**config.mk**
```make
export PLATFORM = ihp-sg13g2
export DESIGN_NAME = move_dispatcher
export DESIGN_NICKNAME = d
export VERILOG_FILES = /design/src/rtl/rbot_moves_pkg.sv /design/src/rtl/settle_timer.sv /design/src/rtl/move_dispatcher.sv
export SDC_FILE = /design/constraint.sdc
export NUM_CORES = 1
export LEC_CHECK = 0
export BUFFER_PORTS_ARGS = -buffer_cell sg13g2_buf_2
export CAP_MARGIN = 5
export CORE_MARGIN = 22
export CORE_UTILIZATION = 40
export CTS_BUF_LIST = sg13g2_buf_16
export DETAILED_ROUTE_END_ITERATION = 10
export HOLD_SLACK_MARGIN = 0.05
export PLACE_DENSITY = 0.66
export SYNTH_ARGS = -nofsm -noshare
export SYNTH_HDL_FRONTEND = slang
export SYNTH_HIERARCHICAL = 1
export SYNTH_SLANG_ARGS = --single-unit
```
**constraint.sdc**
```tcl
create_clock -name clock -period 4.6 [get_ports clock]
set_clock_uncertainty 0.1 [all_clocks]
set_input_delay 0.92 -clock clock [delete_from_list [all_inputs] [get_ports clock]]
set_output_delay 0.92 -clock clock [all_outputs]
set_load 0.01 [all_outputs]
```
**src/rtl/rbot_moves_pkg.sv**
```systemverilog
// Shared definitions for the scan-move path: move codes, dispatcher states, batch size.
// Latency: n/a (types, constants and a pure function only).
// Backpressure: n/a.
package rbot_moves_pkg;

  // Move slots per batch; each slot is one 4-bit move code.
  localparam int SLOTS = 50;

  typedef logic [3:0] move_t;

  localparam move_t MOVE_EMPTY = 4'd0;
  localparam move_t R  = 4'd2;
  localparam move_t Ri = 4'd3;
  localparam move_t U  = 4'd4;
  localparam move_t Ui = 4'd5;
  localparam move_t F  = 4'd6;
  localparam move_t Fi = 4'd7;
  localparam move_t L  = 4'd8;
  localparam move_t Li = 4'd9;
  localparam move_t B  = 4'd10;
  localparam move_t Bi = 4'd11;
  localparam move_t D  = 4'd12;
  localparam move_t Di = 4'd13;

  typedef enum logic [2:0] {
    ST_IDLE,
    ST_SCAN,
    ST_ISSUE,
    ST_WAIT,
    ST_SETTLE,
    ST_NEXT,
    ST_DONE
  } dispatch_state_t;

  // Codes R..Di form one contiguous range; 0 is empty, 1/14/15 are malformed.
  function automatic logic is_valid_move(input move_t code);
    return (code >= R) && (code <= Di);
  endfunction

endpackage

```
**src/rtl/settle_timer.sv**
```systemverilog
// Down-counter that fires once, `count` cycles after a load strobe.
// Latency: `expired` is high in the count-th cycle after load (count 0 behaves as 1).
// Backpressure: none; a new load restarts the interval.
//
// Ports:
//   clock, reset : rising-edge clock, asynchronous active-high reset
//   load         : start a new interval
//   count        : interval length in cycles, sampled on load
//   expired      : one-cycle pulse at the end of the interval
module settle_timer (
  input  logic        clock,
  input  logic        reset,
  input  logic        load,
  input  logic [15:0] count,
  output logic        expired
);

  logic [15:0] remaining;
  logic        running;

  // Fires while the last cycle of the interval is being spent.
  assign expired = running && (remaining <= 16'd1);

  always_ff @(posedge clock or posedge reset) begin
    if (reset) begin
      remaining <= '0;
      running   <= 1'b0;
    end else if (load) begin
      remaining <= count;
      running   <= 1'b1;
    end else if (expired) begin
      remaining <= '0;
      running   <= 1'b0;
    end else if (running) begin
      remaining <= remaining - 16'd1;
    end
  end

endmodule

```
**src/rtl/move_dispatcher.sv**
```systemverilog
// Unpacks a batch of move codes (highest slot first) and issues each valid one to the motor driver.
// Latency: first move valid 1 cycle after accept (+1 per skipped slot); >=2 cycles move_done to next move.
// Backpressure: move/move_valid held until move_ready; next move waits for move_done (+ settle interval).
//
// Ports:
//   clock, reset        : rising-edge clock, asynchronous active-high reset
//   moves, new_moves    : packed batch (slot k at [4k+3:4k]) and its one-cycle strobe
//   busy                : batch in progress
//   move, move_valid    : move code to the driver, held until move_ready
//   move_ready          : driver accepts the presented move
//   move_done           : driver finished the accepted move
//   batch_done          : one-cycle pulse when the batch is complete
//   move_count          : moves issued in the current/last batch (saturating)
//   overrun, bad_code   : sticky error flags, cleared only by reset
//
// Build option: define DISPATCH_SETTLE_EN to wait SETTLE_CYCLES after every move_done.
module move_dispatcher #(
  parameter int          SLOTS         = rbot_moves_pkg::SLOTS,
  parameter logic [15:0] SETTLE_CYCLES = 16'd50000
) (
  input  logic               clock,
  input  logic               reset,
  input  logic [4*SLOTS-1:0] moves,
  input  logic               new_moves,
  output logic               busy,
  output logic [3:0]         move,
  output logic               move_valid,
  input  logic               move_ready,
  input  logic               move_done,
  output logic               batch_done,
  output logic [5:0]         move_count,
  output logic               overrun,
  output logic               bad_code
);

  import rbot_moves_pkg::*;

  dispatch_state_t state, state_nxt;

  logic [4*SLOTS-1:0] batch;
  logic [5:0]         idx;
  move_t              cur_code;
  logic               code_ok;
  logic               busy_nxt, valid_nxt, done_nxt;
  logic               settle_expired;

  assign cur_code = batch[idx*4 +: 4];
  assign code_ok  = is_valid_move(cur_code);

`ifdef DISPATCH_SETTLE_EN
  logic settle_load;

  // The interval starts on the same edge the dispatcher leaves WAIT.
  assign settle_load = (state == ST_WAIT) && move_done;

  settle_timer u_settle (
    .clock   (clock),
    .reset   (reset),
    .load    (settle_load),
    .count   (SETTLE_CYCLES),
    .expired (settle_expired)
  );
`else
  assign settle_expired = 1'b0;
`endif

  // State register
  always_ff @(posedge clock or posedge reset) begin
    if (reset) state <= ST_IDLE;
    else       state <= state_nxt;
  end

  // Next-state logic
  always_comb begin
    state_nxt = state;
    case (state)
      ST_IDLE:  if (new_moves) state_nxt = ST_SCAN;
      ST_SCAN: begin
        if (code_ok)          state_nxt = ST_ISSUE;
        else if (idx == 6'd0) state_nxt = ST_DONE;
      end
      ST_ISSUE: if (move_ready) state_nxt = ST_WAIT;
      ST_WAIT: begin
        if (move_done) begin
`ifdef DISPATCH_SETTLE_EN
          state_nxt = ST_SETTLE;
`else
          state_nxt = ST_NEXT;
`endif
        end
      end
      ST_SETTLE: if (settle_expired) state_nxt = ST_NEXT;
      ST_NEXT:  state_nxt = (idx == 6'd0) ? ST_DONE : ST_SCAN;
      ST_DONE:  state_nxt = ST_IDLE;
      default:  state_nxt = ST_IDLE;
    endcase
  end

  // Output logic: next values of the registered handshake/status outputs,
  // decoded from the state being entered so the outputs come straight from flops.
  always_comb begin
    busy_nxt  = (state_nxt != ST_IDLE);
    valid_nxt = (state_nxt == ST_ISSUE);
    done_nxt  = (state == ST_DONE);
  end

  // Datapath and output registers
  always_ff @(posedge clock or posedge reset) begin
    if (reset) begin
      batch      <= '0;
      idx        <= '0;
      move       <= MOVE_EMPTY;
      move_valid <= 1'b0;
      busy       <= 1'b0;
      batch_done <= 1'b0;
      move_count <= '0;
      overrun    <= 1'b0;
      bad_code   <= 1'b0;
    end else begin
      busy       <= busy_nxt;
      move_valid <= valid_nxt;
      batch_done <= done_nxt;

      // A strobe during a batch is dropped; only the flag records it.
      if (new_moves && (state != ST_IDLE)) overrun <= 1'b1;

      case (state)
        ST_IDLE: begin
          if (new_moves) begin
            batch      <= moves;
            idx        <= 6'(SLOTS - 1);
            move_count <= '0;
          end
        end
        ST_SCAN: begin
          if (code_ok) begin
            move <= cur_code;
            if (move_count != 6'(SLOTS)) move_count <= move_count + 6'd1;
          end else begin
            if (cur_code != MOVE_EMPTY) bad_code <= 1'b1;
            if (idx != 6'd0) idx <= idx - 6'd1;
          end
        end
        // Index of an issued slot is only advanced once its move has completed.
        ST_NEXT: begin
          if (idx != 6'd0) idx <= idx - 6'd1;
        end
        default: ;
      endcase
    end
  end

endmodule

```
==> results of run 1 <==
## registers in the layout, indices dropped and copies added, names as in the netlist
name,cells
batch,200
idx,6
move_count,6
move,4
state,3
bad_code,1
batch_done,1
busy,1
move_valid,1
overrun,1
## per-stage QoR
stage	worst slack [ns]	utilization [%]	power [W]
global route	1.531	47.43	0.008783
CTS	1.742	47.43	0.008445
detailed placement	1.750	44.33	0.006833
finish	1.677	47.43	0.008410
global placement	1.836	44.33	0.006806
floorplan	1.450	-	0.006269
## how the worst max path moves through the flow
stage                 endpoint  slack, ns  cells past startpoint
global placement    move_valid       1.84                     13
detailed placement      idx[0]       1.75                     13
global route            idx[0]       1.53                     13
floorplan             bad_code       1.45                      1
CTS                     idx[0]       1.74                     13
finish                  idx[0]       1.68                     13
## where the power goes
group / switching (W) / internal [W] / total, W
registers: 0.000364 / 0.00395 / 0.00432
logic: 0.00106 / 0.00143 / 0.00249
clock network: 0.000552 / 0.00104 / 0.00160
total: 0.00198 / 0.00643 / 0.00841
## per-layer routing
layer	part of all wire [%]	up-vias	GRT usage, %
Metal1	-	3653	-
Metal2	51	3200	18.34
Metal5	0	-	0
Metal3	48	68	13.56
Metal4	0.86	0	0
## cell usage after synthesis, types with 6 or more instances
cell,number
and2_1,6
a21oi_1,16
nand3_1,18
a221oi_1,7
buf_1,33
a22oi_1,13
nand2b_1,20
nor2b_1,11
o21ai_1,32
nor2_1,18
nand4_1,9
nor3_1,13
nand2_1,24
buf_8,6
mux4_1,32
buf_4,8
mux2_1,241
dfrbpq_1,224
inv_1,13
## critical path: cells and delay by family, from the launching register on
kind / cells / cell delay, ns
AOI/OAI and AO/OA: 3 / 0.35
DFF: 1 / 0.26
buffers and inverters: 4 / 0.92
muxes: 2 / 0.37
and+or+nand+nor: 4 / 0.79
## cell type report
cell class / count / area [sq um] / area share [%]
inverters: 15 / 87.09 / 0.3810
multi-input cells: 484 / 7590 / 33.20
repair buffers: 319 / 2714 / 11.87
clock buffers: 33 / 1497 / 6.548
flip-flops and latches: 224 / 10970 / 48.00
## cell families after synthesis
| kind of cell | share of synthesized area, % |
|---|---|
| multiplexers | 28.88 |
| AO/OA/AOI/OAI | 3.699 |
| flip-flops | 56.67 |
| buffers and inverters | 4.132 |
| AND/OR/NAND/NOR | 6.616 |
==> metrics.yaml, run 1 <==
metal4RoutedLength_microns: 362
rsz0062_at_grt: "false"
drt_iter0_drc: 317
cts.clk_slew.worst_paths_ns: 0.02
stdcell_count: 1075
cp_slowest_stage_delay_ns: 0.35
avgSynthCellArea_sq_um: 24.89
post_dp_cell_area_sq_mm: 0.02136
netlist.area_leader.share_pct: 56.67
ys_dominant_reg_cell: "dfrbpq_1"
cts_max_level: 2
timing.hold.worst_endpoint: "overrun"
max_slew_margin_pct: 83.36
number_of_max_cap_violations: 0
wirelength_metal2_microns: 21350
worstSetupEndpointType: "flop"
grt_max_degree: 9
power.ir.vdd_worst_uv: 2914
crit_path_cell_trace: "buf_1 -> buf_1 -> buf_1 -> buf_1 -> mux2_1 -> a22oi_1 -> nand4_1 -> a21oi_1 -> a221oi_1 -> and3_1 -> nor3_2 -> nor2b_2 -> mux2_1"
drt_pre_antenna_iters: 4
timing.rr.start: "idx[1]"
floorplan.core_area_sq_mm: 0.04820
ys.warnings.count: 3
cell_total_after_placement: 1042
cp-start-kind: "flop"
fp.dieW_microns: 264.0
die_h_microns: 264.0
power.leakage_nw: 1760
vias_per_cell: 6.438
drv_fanout: 0
cts-root-to-sink-buffers: 3
tap-cell-count: 0
portBuffers: 219
dp_hpwl_microns: 34240
fin_setup_tns_ns: 0
largest_area_contributor_in_the_synthesized_netlist: "dfrbpq_1"
timing.final.hold_violations: 0
detail-route-antenna-nets: 0
layout_common_cells: "241 x mux2_1, 224 x dfrbpq_1, 220 x buf_2"
nFillCells: 2655
grt_usage_pct: 7.859
worst-r2r-setup-slack_ns: 1.68
worstSkewPairLatency_ns: 0.25
layout_worst_path_cycle_share_pct: 63.55
worst-r2r-cell-count: 13
synth_fp_nets: 983
arrival_time_at_the_worst_endpoint_ns: 2.95
drv_slew: 0
pin_slew_with_the_least_headroom_to_its_limit_ns: 0.4173
finalSetupViolCount: 0
outcome: "finished, final reports clean"
critical_path.startpoint: "idx[1]"
layout-area-overhead-vs-synth_pct: 18.07
finalWirelength_microns: 41850
cts.sink_count: 224
worstSetupPathType: "flop to flop"
antenna_violations_before_repair: 0
gp_congestion: 0.5533
whs_ns: 0.1857
ys_top_cells_by_area: "dfrbpq_1 57%, mux2_1 23%, mux4_1 6.3%"
first_global_vias: 7862
layout_min_cycle_time_ns: 2.923
grt.overflow.total: 0
cp_slowest_cell: "nor3_2"
regToRegEndpoint: "idx[0]"
postCtsSetupBuffers: 0
design_area_sq_mm: 0.02286
placement_rows: 58
syn-cell-area_sq_mm: 0.01936
antenna-diode-count: 0
synthesis.instances: 778
grt_pass1_wl_microns: 61200
critPathMaxFanout: 8
hold_path_depth: 1
yosysSeqAreaShare_pct: 56.67
cts.hold.buffers_added: 0
critical-path-top-cell-by-count: "buf_1"
floorplan.initialDensity_pct: 40.17
ctsRootBufferMaster: "buf_16"
drcViolationCount: 0
dieArea_sq_mm: 0.06971
io-pin-count: 220
power-per-cell-area_mw_per_mm2: 367.9
cts_made_buffers: 33
synthDistinctLibCells: 33
final_common_cell: "mux2_1"
ys_seq_elements: 224
hold_path_class: "flop to flop"
post_route_cells_drive_above_1_share_pct: 24.74
critPathRequiredTime_ns: 4.63
num_vias: 6921
cts_tree: "built"
nNetsFinal: 1282
wl_per_cell_microns: 38.93
metal3_length_microns: 20140
cts_resized: 0
hold_path_startpoint: "overrun"
highest_attainable_clock_frequency_mhz: 342.1
No activity file was read; power rests on OpenSTA's default activity.
==> inputs of run 2 (changes only) <==
--- a/config.mk
+++ b/config.mk
@@ -12,7 +12,7 @@
 export CTS_BUF_LIST = sg13g2_buf_16
 export DETAILED_ROUTE_END_ITERATION = 10
 export HOLD_SLACK_MARGIN = 0.05
-export PLACE_DENSITY = 0.66
+export PLACE_DENSITY = 0.64
 export SYNTH_ARGS = -nofsm -noshare
 export SYNTH_HDL_FRONTEND = slang
 export SYNTH_HIERARCHICAL = 1
==> constraint.sdc (replaced) <==
create_clock -name clock -period 2.9 [get_ports clock]
set_clock_uncertainty 0.1 [all_clocks]
set_input_delay 0.58 -clock clock [delete_from_list [all_inputs] [get_ports clock]]
set_output_delay 0.58 -clock clock [all_outputs]
set_load 0.01 [all_outputs]
==> metrics.yaml, run 2 (synthesis gave the netlist of run 1 again) <==
rsz0062_at_grt: "false"
finalSetupViolCount: 0
outcome: "finished, final reports clean"
worst-r2r-cell-count: 11
cp_num_cells: 11
io-pin-count: 220
first_global_vias: 8001
cts-root-to-sink-buffers: 3
dieArea_sq_mm: 0.06971
cp_slowest_cell: "a221oi_1"
floorplan.initialDensity_pct: 40.17
antenna_violations_before_repair: 0
tap-cell-count: 0
cp_slowest_stage_delay_ns: 0.39
drv_fanout: 0
timing.hold.worst_endpoint: "overrun"
cp-start-kind: "flop"
nFillCells: 2672
grt_pass1_wl_microns: 61650
layout_min_cycle_time_ns: 2.445
power.ir.vdd_worst_uv: 9384
ctsRootBufferMaster: "buf_16"
antenna-diode-count: 0
layout_worst_path_cycle_share_pct: 84.32
layout-area-overhead-vs-synth_pct: 18.52
vias_per_cell: 6.425
layout_common_cells: "241 x mux2_1, 229 x buf_2, 224 x dfrbpq_1"
fp.dieW_microns: 264.0
portBuffers: 219
power.leakage_nw: 1754
pin_slew_with_the_least_headroom_to_its_limit_ns: 0.4238
final_common_cell: "mux2_1"
cts.sink_count: 224
cts_resized: 0
grt_usage_pct: 7.984
worst-r2r-setup-slack_ns: 0.45
dp_hpwl_microns: 34940
fin_ws_ns: 0.4546
placement_rows: 58
num_vias: 6958
number_of_buffer_and_inverter_instances_along_the_worst_setup_path: 2
critical-path-top-delay-family: "simple AND/OR/NAND/NOR gates"
wl_per_cell_microns: 39.59
timing.rr.start: "idx[0]"
max_slew_margin_pct: 83.10
post_dp_cell_area_sq_mm: 0.02145
drcViolationCount: 0
drv_slew: 0
timing.final.hold_violations: 0
gp_congestion: 0.5557
arrival_time_at_the_worst_endpoint_ns: 2.46
floorplan.core_area_sq_mm: 0.04820
cts_tree: "built"
register_ranked_first_by_flip_flop_count: "batch"
hold_path_class: "flop to flop"
worstSetupPathType: "flop to flop"
worstSetupEndpointType: "flop"
critPathRequiredTime_ns: 2.92
hold_path_depth: 1
drt_pre_antenna_iters: 4
fin_setup_tns_ns: 0
worstSkewPairLatency_ns: 0.25
detail-route-antenna-nets: 0
top_regs: "batch: 200 flops, idx: 6 flops, move_count: 6 flops"
power-per-cell-area_mw_per_mm2: 582.9
finalWirelength_microns: 42880
dpl_worst_slack_ns: 0.4793
design_area_sq_mm: 0.02295
crit_path_cell_trace: "buf_2 -> buf_4 -> mux4_1 -> nor2_1 -> a221oi_1 -> o21ai_1 -> a221oi_1 -> nor3_2 -> nor3_2 -> nor2_2 -> nor3_1"
regToRegEndpoint: "move_valid"
nNetsFinal: 1290
cts_made_buffers: 33
cts.hold.buffers_added: 0
cts.clk_slew.worst_paths_ns: 0.03
drt_iter0_drc: 270
grt.overflow.total: 0
highest_attainable_clock_frequency_mhz: 408.9
post_route_cells_drive_above_1_share_pct: 25.58
hold_path_startpoint: "overrun"
grt_max_degree: 9
cts_max_level: 2
critPathMaxFanout: 8
utilization_pct: 47.62
largest_register_ff_count: 200
number_of_max_cap_violations: 0
postCtsSetupBuffers: 0
die_h_microns: 264.0
## run 2: area by class of cell
cell class | instances | area (sq um) | share of cell area (%)
Clock buffer | 33 | 1497 | 6.522
Inverter | 15 | 87.09 | 0.3795
Multi-Input combinational cell | 484 | 7590 | 33.07
Sequential cell | 224 | 10970 | 47.81
Timing Repair Buffer | 327 | 2803 | 12.21
## run 2: metrics by stage
stage,instances,total power [W],hold WS [ns]
after global placement,1050,0.01084,0.1760
after global routing,1083,0.01397,0.1935
after detailed placement,1050,0.01088,0.1775
after CTS,1083,0.01344,0.1862
final,1083,0.01338,0.1808
after floorplan,778,0.009945,0.1842
## run 2: where the power goes
group          switching, W  internal (W)  total (W)
clock network      0.000888       0.00166    0.00254
registers          0.000610       0.00627    0.00688
logic               0.00167       0.00228    0.00395
## run 2: worst register-to-register path: stages (launching register included)
cell      delay (ns)
dfrbpq_1        0.26
buf_2           0.17
buf_4           0.18
mux4_1          0.18
nor2_1          0.04
a221oi_1        0.12
o21ai_1         0.11
a221oi_1        0.39
nor3_2          0.19
nor3_2          0.35
nor2_2          0.12
nor3_1          0.11
## run 2: how the worst max path moves through the flow
stage	start	end	slack, ns
floorplan	reset	bad_code	0.09
global placement	idx[0]	move_valid	0.57
detailed placement	idx[0]	move_valid	0.48
CTS	idx[0]	move_valid	0.47
global route	idx[0]	move_valid	0.17
finish	idx[0]	move_valid	0.45
## run 2: per-layer routing
layer   vias up  routed length [microns]  global-route usage [%]  part of all wire [%]
Metal3       62                    21000                   14.01                    49
Metal2     3233                    21550                   18.34                    50
Metal4        0                      326                       0                  0.76
Metal1     3663                        -                       -                     -
Metal5        -                        0                       0                     0
==> inputs of run 3 (changes only) <==
--- a/config.mk
+++ b/config.mk
@@ -12,7 +12,7 @@
 export CTS_BUF_LIST = sg13g2_buf_16
 export DETAILED_ROUTE_END_ITERATION = 10
 export HOLD_SLACK_MARGIN = 0.05
-export PLACE_DENSITY = 0.64
+export PLACE_DENSITY = 0.66
 export SYNTH_ARGS = -nofsm -noshare
 export SYNTH_HDL_FRONTEND = slang
 export SYNTH_HIERARCHICAL = 1
==> constraint.sdc (replaced) <==
create_clock -name clock -period 2.05 [get_ports clock]
set_clock_uncertainty 0.1 [all_clocks]
set_input_delay 0.41 -clock clock [delete_from_list [all_inputs] [get_ports clock]]
set_output_delay 0.41 -clock clock [all_outputs]
set_load 0.01 [all_outputs]
==> metrics.yaml, run 3 (synthesis gave the netlist of run 1 again) <==
highest_attainable_clock_frequency_mhz: 502.8
register_ranked_first_by_flip_flop_count: "batch"
floorplan.initialDensity_pct: 40.17
timing.rr.start: "idx[2]"
dieArea_sq_mm: 0.06971
power.ir.vdd_worst_uv: 17030
power.leakage_nw: 1713
gp_congestion: 0.5443
cp-start-kind: "flop"
dpl_worst_slack_ns: -0.04378
power-per-cell-area_mw_per_mm2: 828.1
drv_slew: 0
placement_rows: 58
vias_per_cell: 6.317
fp.dieW_microns: 264.0
first_global_vias: 8102
io-pin-count: 220
worstSetupEndpointType: "flop"
antenna_violations_before_repair: 0
cts_made_buffers: 33
critPathRequiredTime_ns: 2.08
number_of_max_cap_violations: 0
utilization_pct: 49.45
worstSkewPairLatency_ns: 0.25
portBuffers: 219
layout_worst_path_cycle_share_pct: 97.02
arrival_time_at_the_worst_endpoint_ns: 2.02
detail-route-antenna-nets: 0
cp_slowest_stage_delay_ns: 0.23
hold_path_startpoint: "overrun"
totalPowerFinal_w: 0.01974
final_common_cell: "buf_2"
num_vias: 7189
grt_usage_pct: 7.859
drt_pre_antenna_iters: 4
grt.overflow.total: 0
multiInputGateArea_sq_mm: 0.007639
cts-root-to-sink-buffers: 3
worst-r2r-setup-slack_ns: 0.06
timing.final.hold_violations: 0
register_area_sq_mm: 0.01098
critPathMaxFanout: 7
post_dp_cell_area_sq_mm: 0.02204
post_route_cells_drive_above_1_share_pct: 29.17
top_regs: "batch: 200 flops, idx: 6 flops, move_count: 6 flops"
grt_max_degree: 9
drcViolationCount: 0
layout_common_cells: "244 x buf_2, 241 x mux2_1, 221 x dfrbpq_1"
grt_pass1_wl_microns: 61510
critical-path-top-cell-by-count: "buf_2"
max_slew_margin_pct: 86.58
ctsRootBufferMaster: "buf_16"
cp_slowest_cell: "dfrbpq_2"
largest_register_ff_count: 200
outcome: "finished, final reports clean"
layout_min_cycle_time_ns: 1.989
tap-cell-count: 0
antenna-diode-count: 0
worst-r2r-cell-count: 13
cts.sink_count: 224
cts_tree: "built"
regToRegEndpoint: "busy"
cts.hold.buffers_added: 0
design_area_sq_mm: 0.02383
wl_per_cell_microns: 37.54
drt_iter0_drc: 273
fin_ws_ns: 0.06109
pin_slew_with_the_least_headroom_to_its_limit_ns: 0.3366
finalSetupViolCount: 0
timing.hold.worst_endpoint: "overrun"
nNetsFinal: 1345
cts_max_level: 2
dp_hpwl_microns: 34850
hold_path_class: "flop to flop"
layout-area-overhead-vs-synth_pct: 23.09
die_h_microns: 264.0
floorplan.core_area_sq_mm: 0.04820
hold_path_depth: 1
cts.clk_slew.worst_paths_ns: 0.03
finalWirelength_microns: 42720
crit_path_cell_trace: "buf_8 -> buf_1 -> mux2_1 -> a22oi_1 -> nand4_1 -> nand3_1 -> a221oi_1 -> buf_2 -> nor3_2 -> buf_2 -> nor2_2 -> o21ai_1 -> or3_1"
nFillCells: 2655
drv_fanout: 0
worstSetupPathType: "flop to flop"
rsz0062_at_grt: "true"
run 3: how the worst max path moves through the flow:
stage          startpoint       endpoint  slack, ns  depth (start not counted)
6_report           idx[2]           busy       0.06                         13
5_1_grt            idx[1]  move_count[1]      -0.06                         12
4_1_cts            idx[2]           busy     0.0003                         14
3_5_place_dp       idx[1]           busy      -0.04                         13
3_3_place_gp       idx[2]  move_count[3]      -0.02                         14
2_1_floorplan      idx[0]       bad_code       0.22                         11
run 3: metal layers:
layer	global-route usage, %	up-vias	wire (microns)	share of wire (%)
Metal1	-	3786	-	-
Metal2	18.21	3322	22040	52
Metal3	13.67	77	20260	47
Metal4	0	4	396	0.93
Metal5	0	-	27	0.063
run 3: area by class of cell:
cell class,instances,share of cell area [%]
flip-flops and latches,224,46.06
multi-input cells,484,32.05
repair buffers,382,15.22
clock buffers,33,6.280
inverters,15,0.3882
run 3: power breakdown:
| part | internal [W] | switching [W] | total [W] |
|---|---|---|---|
| registers | 0.00888 | 0.000817 | 0.00970 |
| clock network | 0.00234 | 0.00124 | 0.00358 |
| logic | 0.00383 | 0.00263 | 0.00646 |
run 3: worst max-delay path: cells and delay by family, from the launching register on:
family / cells / cell delay [ns]
DFF: 1 / 0.23
buffers and inverters: 4 / 0.42
muxes: 1 / 0.19
and+or+nand+nor: 5 / 0.55
AOI/OAI and AO/OA: 3 / 0.37
run 3: per-stage QoR:
stage	hold WS, ns	cells	setup TNS, ns
2_1_floorplan	0.1842	778	0
3_3_place_gp	0.1784	1090	-0.02866
3_5_place_dp	0.1792	1090	-0.1539
4_1_cts	0.1886	1125	0
5_1_grt	0.2014	1138	-0.5255
6_report	0.1843	1138	0
run 3: repair_timing:
item	4_1_cts	5_1_grt
gates resized for setup	4	32
pin swaps	3	34
setup buffers	2	16
endpoints found under the setup margin	7	21
cloned	0	0
